**src/rtl/btn_debounce_fsm.sv**
```systemverilog
// Push-button conditioner: 2-FF synchroniser, debounce FSM, press/release
// strobes, one-shot long-press strobe and a wrapping 8-bit press counter.
// All outputs are registered and change on the same edge as the state move
// that causes them.
module btn_debounce_fsm #(
  parameter int DEBOUNCE_CYCLES   = 540000,
  parameter int LONG_PRESS_CYCLES = 27000000,
  parameter bit ACTIVE_LOW        = 1'b0,
  parameter int CNT_W             = 28
) (
  input  logic       clk,
  input  logic       rst,
  input  logic       btn_raw,
  output logic       btn_level,
  output logic       press_pulse,
  output logic       release_pulse,
  output logic       long_press,
  output logic [7:0] press_count
);

  typedef enum logic [1:0] {
    IDLE         = 2'd0,
    PRESS_WAIT   = 2'd1,
    PRESSED      = 2'd2,
    RELEASE_WAIT = 2'd3
  } state_t;

  localparam logic [CNT_W-1:0] DB_LAST = CNT_W'(DEBOUNCE_CYCLES - 1);
  localparam logic [CNT_W-1:0] LP_LAST = CNT_W'(LONG_PRESS_CYCLES - 1);

  // Hold time stops counting once the long-press threshold is reached.
  function automatic logic [CNT_W-1:0] sat_inc(input logic [CNT_W-1:0] v);
    return (v < LP_LAST) ? v + CNT_W'(1) : v;
  endfunction

  logic             sync1_q, sync2_q;
  logic             b;
  state_t           state_q, state_d;
  logic [CNT_W-1:0] db_cnt_q, db_cnt_d;
  logic [CNT_W-1:0] hold_cnt_q, hold_cnt_d;
  logic             long_fired_q, long_fired_d;
  logic             btn_level_q, btn_level_d;
  logic             press_pulse_q, press_pulse_d;
  logic             release_pulse_q, release_pulse_d;
  logic             long_press_q, long_press_d;
  logic [7:0]       press_count_q, press_count_d;

  // Two-flop synchroniser; resets to the idle pad level so no false press.
  always_ff @(posedge clk or posedge rst) begin
    if (rst) begin
      sync1_q <= ACTIVE_LOW;
      sync2_q <= ACTIVE_LOW;
    end else begin
      sync1_q <= btn_raw;
      sync2_q <= sync1_q;
    end
  end

  // Normalised button: 1 means pressed regardless of board wiring.
  assign b = sync2_q ^ ACTIVE_LOW;

  // State, counters and registered outputs.
  always_ff @(posedge clk or posedge rst) begin
    if (rst) begin
      state_q         <= IDLE;
      db_cnt_q        <= '0;
      hold_cnt_q      <= '0;
      long_fired_q    <= 1'b0;
      btn_level_q     <= 1'b0;
      press_pulse_q   <= 1'b0;
      release_pulse_q <= 1'b0;
      long_press_q    <= 1'b0;
      press_count_q   <= 8'd0;
    end else begin
      state_q         <= state_d;
      db_cnt_q        <= db_cnt_d;
      hold_cnt_q      <= hold_cnt_d;
      long_fired_q    <= long_fired_d;
      btn_level_q     <= btn_level_d;
      press_pulse_q   <= press_pulse_d;
      release_pulse_q <= release_pulse_d;
      long_press_q    <= long_press_d;
      press_count_q   <= press_count_d;
    end
  end

  // Next-state and next-output logic; strobes default low every cycle.
  always_comb begin
    state_d         = state_q;
    db_cnt_d        = db_cnt_q;
    hold_cnt_d      = hold_cnt_q;
    long_fired_d    = long_fired_q;
    btn_level_d     = btn_level_q;
    press_pulse_d   = 1'b0;
    release_pulse_d = 1'b0;
    long_press_d    = 1'b0;
    press_count_d   = press_count_q;
    case (state_q)
      IDLE: begin
        if (b) begin
          state_d  = PRESS_WAIT;
          db_cnt_d = '0;
        end
      end
      PRESS_WAIT: begin
        if (!b) begin
          state_d = IDLE;
        end else if (db_cnt_q == DB_LAST) begin
          state_d       = PRESSED;
          btn_level_d   = 1'b1;
          press_pulse_d = 1'b1;
          press_count_d = press_count_q + 8'd1;
          hold_cnt_d    = '0;
          long_fired_d  = 1'b0;
        end else begin
          db_cnt_d = db_cnt_q + CNT_W'(1);
        end
      end
      PRESSED: begin
        if ((hold_cnt_q == LP_LAST) && !long_fired_q) begin
          long_press_d = 1'b1;
          long_fired_d = 1'b1;
        end
        if (!b) begin
          state_d  = RELEASE_WAIT;
          db_cnt_d = '0;
        end else begin
          hold_cnt_d = sat_inc(hold_cnt_q);
        end
      end
      RELEASE_WAIT: begin
        if (b) begin
          // A release bounce: resume the press with hold time intact.
          state_d = PRESSED;
        end else if (db_cnt_q == DB_LAST) begin
          state_d         = IDLE;
          btn_level_d     = 1'b0;
          release_pulse_d = 1'b1;
        end else begin
          db_cnt_d = db_cnt_q + CNT_W'(1);
        end
      end
      default: begin
        state_d       = IDLE;
        db_cnt_d      = '0;
        hold_cnt_d    = '0;
        long_fired_d  = 1'b0;
        btn_level_d   = 1'b0;
        press_count_d = 8'd0;
      end
    endcase
  end

  assign btn_level     = btn_level_q;
  assign press_pulse   = press_pulse_q;
  assign release_pulse = release_pulse_q;
  assign long_press    = long_press_q;
  assign press_count   = press_count_q;

endmodule

```
**config.mk**
```make
export PLATFORM = asap7
export DESIGN_NAME = btn_debounce_fsm
export DESIGN_NICKNAME = d
export VERILOG_FILES = /design/src/rtl/btn_debounce_fsm.sv
export SDC_FILE = /design/constraint.sdc
export NUM_CORES = 1
export LEC_CHECK = 0
export CAP_MARGIN = 20
export CORE_MARGIN = 1.2
export CORE_UTILIZATION = 65
export CORNER = WC
export CTS_BUF_LIST = BUFx4_ASAP7_75t_R BUFx8_ASAP7_75t_R
export DETAILED_ROUTE_END_ITERATION = 12
export DONT_BUFFER_PORTS = 1
export MAX_ROUTING_LAYER = M5
export PLACE_DENSITY = 0.84
export SYNTH_ARGS = -nofsm -noshare
export SYNTH_HDL_FRONTEND = slang
export SYNTH_SLANG_ARGS = --single-unit
```
**constraint.sdc**
```tcl
# times in ps, capacitances in fF
create_clock -name clk -period 670 [get_ports clk]
set_input_delay 33.5 -clock clk [delete_from_list [all_inputs] [get_ports clk]]
set_output_delay 33.5 -clock clk [all_outputs]
set_load 2 [all_outputs]
```
; ---- Word-level counts from Yosys, hierarchy flattened
; Index checks and enable logic that the tools add are counted.
[word_totals]
ff_bits = 73
inputBits = 3
out_inout_bits = 12
elab_cells = 75
[classes]
addsub = 3
magnitude_cmp = 1
n_eq_ne = 16
muxes = 33
n_reduce_logical = 11
[ops]
columns = operator, n
row1 = 28-bit 2-to-1 mux, 9
row2 = 28-bit case mux with 4 select lines, 1
row3 = 28-bit by 1-bit adder with 28-bit output (second input constant), 2
row4 = 28-bit case mux with 2 select lines, 1
row5 = 28-bit by 20-bit equality test with 1-bit output (second input constant), 1
row6 = 28-bit by 25-bit equality test with 1-bit output (second input constant), 1
row7 = 28-bit by 25-bit < comparator with 1-bit output (second input constant), 1
row8 = 2-bit != test (second input constant), 9
row9 = 1-bit 2-to-1 mux, 13
row10 = 2-bit 2-to-1 mux, 6
row11 = 4-bit AND reduction, 3
row12 = 5-bit AND reduction, 2
row13 = 8-bit by 1-bit adder with 8-bit output (second input constant), 1
row14 = 2-bit case mux with 4 select lines, 1
row15 = 3-bit != test (second input constant), 2
row16 = 2-bit equality test (second input constant), 2
row17 = 1-bit case mux with 2 select lines, 2
row18 = 2-bit nonzero test, 2
row19 = 3-bit AND reduction, 1
row20 = 2-bit by 1-bit equality test with 1-bit output (second input constant), 1
row21 = 2-bit logical NOT, 1
row22 = 1-bit logical AND, 1
row23 = 1-bit logical NOT, 1

; ---- Longest topological paths before layout
; Gate-level depths: netlist (run 1).
[depth]
depth_word = 4
mapped_depth = 10
mapped_depth_nobuf = 7

; ---- Worst setup path after synthesis (run 1)
; No wires, ideal clock.
[synth_timing]
path_type = register to register
startpoint = register hold_cnt_q[0]
endpoint = register hold_cnt_q[22]
setup_ps = 38.1
arrival_ps = 460.5
required_time_ps = 631.9
setup_slack_ps = 171.4
path_stages_with_launch = 8
path_buffers = 2
period_less_slack_ps = 498.6
path_cell_list = DFFASRHQNx1 > OR5x1 > BUFx2 > OR4x1 > BUFx2 > OR5x1 > OA21x2 > AOI21x1
[synth_via]
elab_chain_cells = 4
word_cells_on_any_way = 7
cone_classes = 1 x add/sub / 1 x order compare / 1 x eq/ne / 3 x mux / 1 x reduce/logical
[synth_lines]
columns = item, line_no
row1 = start: declaration, 40  ; logic [CNT_W-1:0] hold_cnt_q, hold_cnt_d;
row2 = start signal: assignment, 77  ; hold_cnt_q <= hold_cnt_d;
row3 = 28-bit by 1-bit adder with 28-bit output, 33  ; return (v < LP_LAST) ? v + CNT_W'(1) : v;
row4 = 28-bit 2-to-1 mux, 33
row5 = 28-bit 2-to-1 mux, 124  ; if (!b) begin
row6 = 28-bit case mux with 2 select lines, 98  ; case (state_q)
; Parallel ways exist; a longest one is shown, timed or not. The select of a mux whose other input is x is not followed.
; A chain may end at the register's enable or synchronous reset.

; ---- Worst setup path in the final report (run 1)
[layout_timing]
startpoint = register db_cnt_q[0]
endpoint = register db_cnt_q[10]
[layout_via]
elab_chain_cells = 4
word_cells_on_any_way = 6
cone_classes = 1 x add/sub / 1 x eq/ne / 4 x mux
[layout_lines]
columns = item, line_no
row1 = start: declaration, 39  ; logic [CNT_W-1:0] db_cnt_q, db_cnt_d;
row2 = start signal: assignment, 76  ; db_cnt_q <= db_cnt_d;
row3 = 28-bit by 1-bit adder with 28-bit output or 28-bit by 20-bit equality test with 1-bit output (tied branches), --
row4 = 28-bit 2-to-1 mux *, "108, 135"
row5 = 28-bit 2-to-1 mux (on tied branches), "132, 106"
row6 = 28-bit case mux with 4 select lines *, 98
; Every way passes the cells marked *; elsewhere a longest branch is shown, timed or not. The select of a mux whose other input is x is not followed.

==> results of run 1 <==
-- how the worst min path moves through the flow --
stage	startpoint	endpoint	slack, ps	depth (start not counted)
floorplan	btn_raw	sync1_q$_DFF_PP0_	15	0
global placement	btn_raw	sync1_q$_DFF_PP0_	15	0
detailed placement	btn_raw	sync1_q$_DFF_PP0_	15	0
CTS	rst	b$_DFF_PP0_	9	4
global route	rst	btn_level$_DFFE_PP0P_	4	4
finish	rst	btn_level$_DFFE_PP0P_	7	4
-- cells in the final DEF (no fill, tap or decap), types with 2 or more instances in the layout --
cell type    instances
DFFASRHQNx1         73
TIEHIx1             73
INVx1               64
OR3x1               37
NOR2x1              32
OR4x1               27
AO21x1              21
AND3x1              21
OR5x1               18
NOR3x1              17
BUFx2               17
AND2x2              15
OA21x2              15
AND4x1              12
NAND2x1             11
OR2x2               11
BUFx4                9
XNOR2x2              8
OAI21x1              8
AOI21x1              8
AO32x1               8
AO221x1              8
OA211x2              7
AO211x2              7
AOI211x1             6
AND5x1               4
NAND3x1              4
INVx3                4
XOR2x2               3
OA31x2               3
AOI22x1              2
INVx4                2
-- metrics by stage --
stage          setup slack, ps  hold slack [ps]  instance area [um2]  std cells  total power (W)
2_1_floorplan              171             14.6                 72.1        565        0.0000733
3_3_place_gp               103             14.7                 72.2        615        0.0000742
3_5_place_dp              83.9             14.8                 72.2        615        0.0000744
4_1_cts                   77.0             9.16                 74.3        637         0.000135
5_1_grt                   52.6             3.51                 74.3        637         0.000139
6_report                  74.6             7.35                 74.3        637         0.000135
-- routing by layer --
metal | up-vias | wire, um | track usage (%)
M7 | - | 0 | -
M4 | 31 | 154 | 2.02
M1 | 1818 | - | -
M2 | 2776 | 470 | 24.2
M5 | 0 | 26 | 2.73
M6 | 0 | 0 | -
M3 | 389 | 654 | 19.4
-- final cells by class --
type	instances	area, um2	share of cell area, %
multi-input cells	318	35.4	47.7
clock inverters	6	0.539	0.726
inverters	66	2.95	3.97
repair buffers	18	1.39	1.87
tie cells	73	3.19	4.30
well taps	74	2.16	2.91
flip-flops and latches	73	27.7	37.3
clock buffers	9	0.919	1.24
-- cell families (layout without fill, tap and decap cells) --
group	count (synthesis)	after routing	share of synthesized area, %
xor gates and xnor gates	11	11	2.56
other	1	73	0.0634
DFF	73	73	40.1
buffers and inverters	101	99	8.40
and+or+nand+nor	211	211	30.9
AOI/OAI and AO/OA	96	96	17.9
-- worst reg2reg max path: stages, from the launching register on --
cell	delay [ps]
DFFASRHQNx1	125
OR5x1	113
NOR3x1	35
AND4x1	66
BUFx2	106
NOR2x2	80
AO221x1	63
-- state kept, by name, summed over array words and instances (netlist names) --
register / cells
db_cnt_q: 28
hold_cnt_q: 28
press_count: 8
state_q: 2
b: 1
btn_level: 1
long_fired_q: 1
long_press: 1
press_pulse: 1
release_pulse: 1
sync1_q: 1
-- power groups by stage --
stage | clock [W] | combinational (W) | sequential, W
floorplan | 0 | 0.0000114 | 0.0000619
global placement | 0 | 0.0000120 | 0.0000622
detailed placement | 0 | 0.0000121 | 0.0000623
CTS | 0.0000614 | 0.0000128 | 0.0000605
global route | 0.0000646 | 0.0000139 | 0.0000606
finish | 0.0000618 | 0.0000131 | 0.0000605
==> results.cfg, run 1 <==
[cts]
h-tree-depth = 3
clk_path_buf_depth = 2
path_clk_slew_ps = 40
cts.sink_count = 73
ctsHoldBuffers = 7
insertion_delay_ps = 96
cts_tree = built
cts_made_buffers = 9
cts_setup_buffers = 0
cts_root_buf = BUFx4

[setup_path]
cp-end-kind = flop
crit_family = simple AND/OR/NAND/NOR gates
path_max_fanout = 27
criticalPathCategory = reg2reg
r2r_slack_ps = 75
crit_path_cell_trace = OR5x1 -> NOR3x1 -> AND4x1 -> BUFx2 -> NOR2x2 -> AO221x1
endpoint = db_cnt_q[10]$_DFFE_PP0P_
slowest_stage = DFFASRHQNx1
critPathMaxStageDelay_ps = 125
critical_path_buf_inv_count = 1
required_ps = 757
critPathLaunchType = flop
cp.depth = 6
rr_endpoint = db_cnt_q[10]$_DFFE_PP0P_
critPathLaunch = db_cnt_q[0]$_DFFE_PP0P_
arrival_ps = 682
r2r_start = db_cnt_q[0]$_DFFE_PP0P_
ff2ff_path_depth = 6

[synthesis]
syn_inst = 493
synthTopCellsByCount = DFFASRHQNx1, INVx1, OR3x1
seq_area_frac_synth_pct = 40.1
synthTopCellsByArea = DFFASRHQNx1, OR3x1, INVx1, NOR2x1, OR4x1
ys_types = 37
avgSynthCellArea_um2 = 0.140
synth_async_sr_flop_share_pct = 100
syn_area_um2 = 68.9
synth-main-ff-cell = DFFASRHQNx1
synth_top_area_share_pct = 40.1
ys_ff_latch = 73
synth_most_common_cell = DFFASRHQNx1
yosys_warnings = 1
synth_top_cell_by_area = DFFASRHQNx1

[global_route]
grt_start_max_net_pins = 49
gr-total-overflow = 0
grt_first_pass_wirelength_mm = 2.14
grt_util_all_layers_pct = 12.9
grt_pass1_vias = 4508

[detailed_routing]
vias = 5014
viasPerCell = 7.87
dr.pass1.iters = 4
wl_mm = 1.31
antenna_left = 0
routedWlPerCell_um = 2.05
first_iter_violations = 182
drc = 0

[sta]
setup_tns_ps = 0
finalCritPeriodShare_pct = 88.9
rsz0062_at_grt = false
hold_viol_final = 0
slew_headroom_pct = 45.7
tightest_slew_ps = 174
fin_skew_ps = 7.88
fin_crit_ps = 595
slew_violations = 0
max_freq_mhz = 1680
setup_viol = 0

[run]
drv_cap = 0

[die]
die_x_um = 12.7
die_h_um = 12.7
start_util_pct = 67.6
core_area_um2 = 102
fp-row-count = 37
pin_count = 15
die_area_um2 = 161

[power_and_ir_drop]
p_comb_share_pct = 9.7
leakagePower_nw = 722
p_per_area_mw_per_mm2 = 1820
ir_drop_mv = 0.996
internal_power_w = 0.0000848
clkPwrFrac_pct = 45.7
pwr-share-seq_pct = 44.7
switching_share_pct = 36.8
p_sw_w = 0.0000498

[finish]
final_nets = 562
final_core_util_pct = 72.8
nFillCells = 498
diodes = 0
drive_above_1_share_pct = 19.0
syn_to_final_growth_pct = 7.70

[placement]
gp_congestion = 0.624
dp_hpwl_um = 895
port_buffers = 0

[min_path]
hold_path.class = in2async

[status]
status = completed
Note: power is estimated with default switching activity, not from simulation.
==> run 2, diff against run 1 <==
--- a/config.mk
+++ b/config.mk
@@ -5,6 +5,7 @@
 export SDC_FILE = /design/constraint.sdc
 export NUM_CORES = 1
 export LEC_CHECK = 0
+export ABC_AREA = 1
 export CAP_MARGIN = 20
 export CORE_MARGIN = 1.2
 export CORE_UTILIZATION = 65
==> run 2 against run 1 <==
  * First-iteration DRC count shrank 55%
  * Flip-flop and latch count unchanged
  * Final cell count grew 19%
  * Combinational power about the same
  * Sequential share of layout area decreased by 5.1 points
  * Global-route usage shrank 0.64 points
  * Via count up 1.1%
  * Clock-buffer cell count up 2
  * Wire length up 0.92%
  * Non-clock buffer count down 4
  * Worst hold slack got worse by 1.8 ps
  * Clock skew fell by 0.35 ps
==> results.cfg, run 2 <==
[status]
status = completed

[sta]
max_freq_mhz = 1790
rsz0062_at_grt = false
slew_headroom_pct = 31.9
fin_hold_ws_ps = 5.54
hold_viol_final = 0
fin_skew_ps = 7.53
finalCritPeriodShare_pct = 83.4
setup_tns_ps = 0
slew_violations = 0
fin_crit_ps = 559
setup_ws_ps = 111
setup_viol = 0
tightest_slew_ps = 218

[detailed_routing]
vias = 5070
antenna_left = 0
routedWlPerCell_um = 1.74
drc = 0
first_iter_violations = 82
dr.pass1.iters = 3
wl_mm = 1.32
viasPerCell = 6.67

[global_route]
grt_pass1_vias = 4834
grt_first_pass_wirelength_mm = 2.23
grt_start_max_net_pins = 40
grt_util_all_layers_pct = 12.2
gr-total-overflow = 0

[die]
die_x_um = 13.5
start_util_pct = 67.6
fp-row-count = 40
pin_count = 15
die_h_um = 13.5
core_area_um2 = 120
die_area_um2 = 184

[power_and_ir_drop]
ir_drop_mv = 1.33
p_comb_share_pct = 9.8
clkPwrFrac_pct = 46.9
pwr-share-seq_pct = 43.3
switching_share_pct = 34.7
p_sw_w = 0.0000471
internal_power_w = 0.0000878
p_per_area_mw_per_mm2 = 1580
leakagePower_nw = 894

[synthesis]
seq_area_frac_synth_pct = 34.2
synth-main-ff-cell = DFFASRHQNx1
synth_top_area_share_pct = 34.2
ys_types = 32
ys_ff_latch = 73
synthTopCellsByCount = NOR2x1, OAI21x1, INVx1
synth_most_common_cell = NOR2x1
syn_inst = 603
avgSynthCellArea_um2 = 0.134
syn_area_um2 = 80.8
synth_top_cell_by_area = DFFASRHQNx1
yosys_warnings = 1
synth_async_sr_flop_share_pct = 100
synthTopCellsByArea = DFFASRHQNx1, OAI21x1, NOR2x1, NAND2x1, XOR2x2

[setup_path]
slowest_stage = DFFASRHQNx1
cp-end-kind = flop
critPathLaunchType = flop
criticalPathCategory = reg2reg
critPathLaunch = state_q[0]$_DFFE_PP0P_
required_ps = 733
r2r_start = state_q[0]$_DFFE_PP0P_
r2r_slack_ps = 111
arrival_ps = 621
critPathMaxStageDelay_ps = 158
path_max_fanout = 19
crit_path_cell_trace = INVx8 -> NAND2x2 -> NOR2x2 -> NAND2x2 -> NOR2x2 -> AO21x2 -> BUFx3 -> NAND2x1 -> OAI21x1
ff2ff_path_depth = 9
rr_endpoint = db_cnt_q[27]$_DFFE_PP0P_

[finish]
diodes = 0
multiInputGateArea_um2 = 46.3
final_nets = 679
seq_area_um2 = 27.7
nFillCells = 593
mostFrequentLayoutCell = NOR2x1
syn_to_final_growth_pct = 6.35
drive_above_1_share_pct = 18.4
final_cell_mix = NOR2x1, OAI21x1, INVx1, DFFASRHQNx1, TIEHIx1

[placement]
dp_hpwl_um = 978
port_buffers = 0
post-place-ws_ps = 122
gp_congestion = 0.580

[run]
drv_cap = 0

[cts]
cts_setup_buffers = 0
cts_root_buf = BUFx4
clk_path_buf_depth = 2
cts_made_buffers = 9
cts_tree = built
cts.sink_count = 73
ctsHoldBuffers = 8
h-tree-depth = 3
path_clk_slew_ps = 35
insertion_delay_ps = 95

[min_path]
hold_path.class = in2async
-- run 2: cell types whose count changed after synthesis, sizes merged, moves of 18 or more --
cell / change
OR3: -35
OAI21: +80
NAND2: +65
OR5: -18
NOR2: +67
OR4: -23
XOR2: +28
-- run 2: final cells by class --
type	instances	share of cell area, %
sequential	73	32.2
tap	80	2.71
clock buffer	11	1.39
inverter	82	4.41
timing repair buffer	14	1.31
tie	73	3.72
multi-input combinational	423	53.9
clock inverter	4	0.407
-- run 2: power groups by stage --
stage | clock, W | sequential, W | combinational [W]
finish | 0.0000637 | 0.0000588 | 0.0000133
global route | 0.0000683 | 0.0000587 | 0.0000140
CTS | 0.0000645 | 0.0000587 | 0.0000132
detailed placement | 0 | 0.0000605 | 0.0000123
global placement | 0 | 0.0000604 | 0.0000120
floorplan | 0 | 0.0000601 | 0.0000121
-- run 2: how the worst max path moves through the flow --
stage | slack (ps) | cells past startpoint | endpoint
floorplan | 220 | 9 | hold_cnt_q[0]$_DFFE_PP0P_
CTS | 116 | 9 | db_cnt_q[26]$_DFFE_PP0P_
global placement | 129 | 9 | db_cnt_q[24]$_DFFE_PP0P_
finish | 111 | 9 | db_cnt_q[27]$_DFFE_PP0P_
global route | 90 | 9 | hold_cnt_q[1]$_DFFE_PP0P_
detailed placement | 122 | 9 | db_cnt_q[26]$_DFFE_PP0P_
-- run 2: cell families after synthesis --
logic type                share of synthesized area [%]
and+or+nand+nor                                    32.2
AOI/OAI and AO/OA                                  18.3
buffers and inverters                              8.44
DFF                                                34.2
xor gates and xnor gates                           6.75
other                                            0.0541
-- run 2: per-layer routing --
layer	routed length, um	part of all wire, %	track usage [%]	up-vias
M7	0	0	-	-
M6	0	0	-	0
M5	33	2.5	2.54	0
M4	87	6.6	1.97	30
M3	738	56	20.7	204
M2	460	35	20.1	2859
M1	-	-	-	1977
-- run 2: critical path: cells and delay by family, from the launching register on --
family	cells	cell delay, ps
flip-flops	1	158
AND/OR/NAND/NOR	5	113
buffers and inverters	2	141
AO/OA/AOI/OAI	2	100
-- run 2: stage by stage --
step                util (%)  power (W)  area, um2  std cells
floorplan                  -  0.0000722       84.0        675
global placement        70.0  0.0000725       83.7        737
detailed placement      70.0  0.0000728       83.7        737
CTS                     71.9   0.000136       85.9        760
global route            71.9   0.000141       85.9        760
finish                  71.9   0.000136       85.9        760
==> run 3, diff against run 2 <==
--- a/config.mk
+++ b/config.mk
@@ -8,13 +8,13 @@
 export ABC_AREA = 1
 export CAP_MARGIN = 20
 export CORE_MARGIN = 1.2
-export CORE_UTILIZATION = 65
+export CORE_UTILIZATION = 59
 export CORNER = WC
 export CTS_BUF_LIST = BUFx4_ASAP7_75t_R BUFx8_ASAP7_75t_R
 export DETAILED_ROUTE_END_ITERATION = 12
 export DONT_BUFFER_PORTS = 1
 export MAX_ROUTING_LAYER = M5
-export PLACE_DENSITY = 0.84
+export PLACE_DENSITY = 0.8
 export SYNTH_ARGS = -nofsm -noshare
 export SYNTH_HDL_FRONTEND = slang
 export SYNTH_SLANG_ARGS = --single-unit
==> constraint.sdc (replaced) <==
# times in ps, capacitances in fF
create_clock -name clk -period 490 [get_ports clk]
set_input_delay 24.5 -clock clk [delete_from_list [all_inputs] [get_ports clk]]
set_output_delay 24.5 -clock clk [all_outputs]
set_load 2 [all_outputs]
==> run 3 against run 2 <==
  * Global-route usage decreased by 0.33 points
  * Flip-flop and latch count unchanged
  * Wire length increased by 7.5%
  * Core utilization decreased by 3.9 points
  * Non-clock buffer count increased by 35
  * Sequential power increased by 36%
  * Combinational power increased by 44%
  * Clock-buffer cell count decreased by 2
==> results.cfg, run 3 (synthesized netlist as in run 2, its figures left out) <==
[cts]
clk_path_buf_depth = 2
insertion_delay_ps = 96
cts_root_buf = BUFx4
cts_made_buffers = 9
path_clk_slew_ps = 44
h-tree-depth = 3
cts_tree = built
cts.sink_count = 73

[setup_path]
r2r_start = db_cnt_q[0]$_DFFE_PP0P_
cp-end-kind = flop
critPathMaxStageDelay_ps = 117
critPathLaunchType = flop
ff2ff_path_depth = 9
arrival_ps = 544
critical_path_buf_inv_count = 1
crit_path_cell_trace = NOR2x2 -> NAND2x2 -> NOR2x1 -> NAND2x1 -> NOR2x2 -> AOI21x1 -> BUFx6f -> OAI21x1 -> OAI21x1
required_ps = 555
path_max_fanout = 18
slowest_stage = DFFASRHQNx1
rr_endpoint = hold_cnt_q[15]$_DFFE_PP0P_
r2r_slack_ps = 12
crit_family = simple AND/OR/NAND/NOR gates
criticalPathCategory = reg2reg

[global_route]
grt_pass1_vias = 5014
grt_start_max_net_pins = 45
grt_util_all_layers_pct = 11.9
gr-total-overflow = 0
grt_first_pass_wirelength_mm = 2.35

[detailed_routing]
viasPerCell = 6.62
routedWlPerCell_um = 1.77
vias = 5299
dr.pass1.iters = 3
dr_wl_m3_um = 777
dr_wl_m4_um = 90
antenna_left = 0
wl_m2_um = 519
wl_mm = 1.42
first_iter_violations = 91
drc = 0

[die]
core_area_um2 = 132
start_util_pct = 61.4
die_h_um = 14.1
die_x_um = 14.1
fp-row-count = 42
pin_count = 15
die_area_um2 = 199

[placement]
placed_cells_incl_taps = 770
dp_hpwl_mm = 1.08
gp_congestion = 0.598
post-place-ws_ps = 13.4
port_buffers = 0

[sta]
tightest_slew_ps = 116
slew_headroom_pct = 63.6
fin_crit_ps = 478
finalCritPeriodShare_pct = 97.6
hold_viol_final = 0
max_freq_mhz = 2090
slew_violations = 0
setup_ws_ps = 11.8
setup_viol = 0
fin_skew_ps = 7.95
fin_hold_ws_ps = 5.31

[power_and_ir_drop]
ir_drop_mv = 1.39
leakagePower_nw = 962
p_per_area_mw_per_mm2 = 2160

[finish]
syn_to_final_growth_pct = 10.7
nFillCells = 693
final_nets = 714
mostFrequentLayoutCell = NOR2x1
diodes = 0
drive_above_1_share_pct = 22.5
multiInputGateArea_um2 = 46.3
final_cell_mix = NOR2x1, OAI21x1, INVx1, DFFASRHQNx1, TIEHIx1
seq_area_um2 = 27.7
stdcell_count = 800

[min_path]
hold_path.class = in2async

[status]
status = completed

[run]
drv_cap = 0
[run 3: cell types whose count changed in the layout (fill, tap and decap cells not counted), moves of 2 or more]
cell    change
BUFx2      +26
BUFx3       +6
INVx4       +2
BUFx6f      +2
[run 3: how the worst max path moves through the flow]
stage	endpoint	slack, ps	depth (start not counted)	from
after detailed placement	hold_cnt_q[15]$_DFFE_PP0P_	13	9	db_cnt_q[0]$_DFFE_PP0P_
after global placement	hold_cnt_q[17]$_DFFE_PP0P_	23	10	db_cnt_q[5]$_DFFE_PP0P_
after global routing	hold_cnt_q[15]$_DFFE_PP0P_	-1	9	db_cnt_q[0]$_DFFE_PP0P_
after CTS	hold_cnt_q[15]$_DFFE_PP0P_	6	9	db_cnt_q[0]$_DFFE_PP0P_
final	hold_cnt_q[15]$_DFFE_PP0P_	12	9	db_cnt_q[0]$_DFFE_PP0P_
after floorplan	hold_cnt_q[0]$_DFFE_PP0P_	40	9	hold_cnt_q[20]$_DFFE_PP0P_
[run 3: worst register-to-register path, stage by stage (launching register included)]
cell and delay (ps):
DFFASRHQNx1 117, NOR2x2 44, NAND2x2 49, NOR2x1 31
NAND2x1 32, NOR2x2 38, AOI21x1 33, BUFx6f 51
OAI21x1 37, OAI21x1 16
[run 3: power breakdown]
part           switching (W)  total [W]  internal, W
logic              0.0000133  0.0000192   0.00000503
clock network      0.0000597  0.0000938    0.0000340
registers         0.00000158  0.0000799    0.0000782
[run 3: cell type report]
cell class                 instances  area share [%]
timing repair buffer              49            4.42
tie                               73            3.57
multi-input combinational        423            51.7
inverter                          82            4.24
sequential                        73            30.9
tap                               84            2.74
clock buffer                       9            1.03
clock inverter                     7            1.32
[run 3: metal layers]
| layer | track usage [%] | share of wire, % | vias to the layer above |
|---|---|---|---|
| M1 | - | - | 2048 |
| M2 | 20.0 | 37 | 2987 |
| M3 | 20.2 | 55 | 238 |
| M4 | 1.43 | 6.3 | 26 |
| M5 | 2.38 | 2.2 | 0 |
| M6 | - | 0 | 0 |
| M7 | - | 0 | - |
[run 3: what timing repair did]
action,4_1_cts,5_1_grt
endpoints found under the hold margin,45,0
hold buffers,8,0
setup endpoints to repair,0,26
setup buffers,0,6
[run 3: through the flow]
step	power (W)	utilization (%)	setup TNS, ps	area, um2
global route	0.000199	67.9	-1.28	89.4
floorplan	0.0000984	-	0	84.0
finish	0.000193	67.9	0	89.4
global placement	0.0000998	65.4	0	86.1
detailed placement	0.000100	65.4	0	86.1
CTS	0.000193	67.5	0	88.9
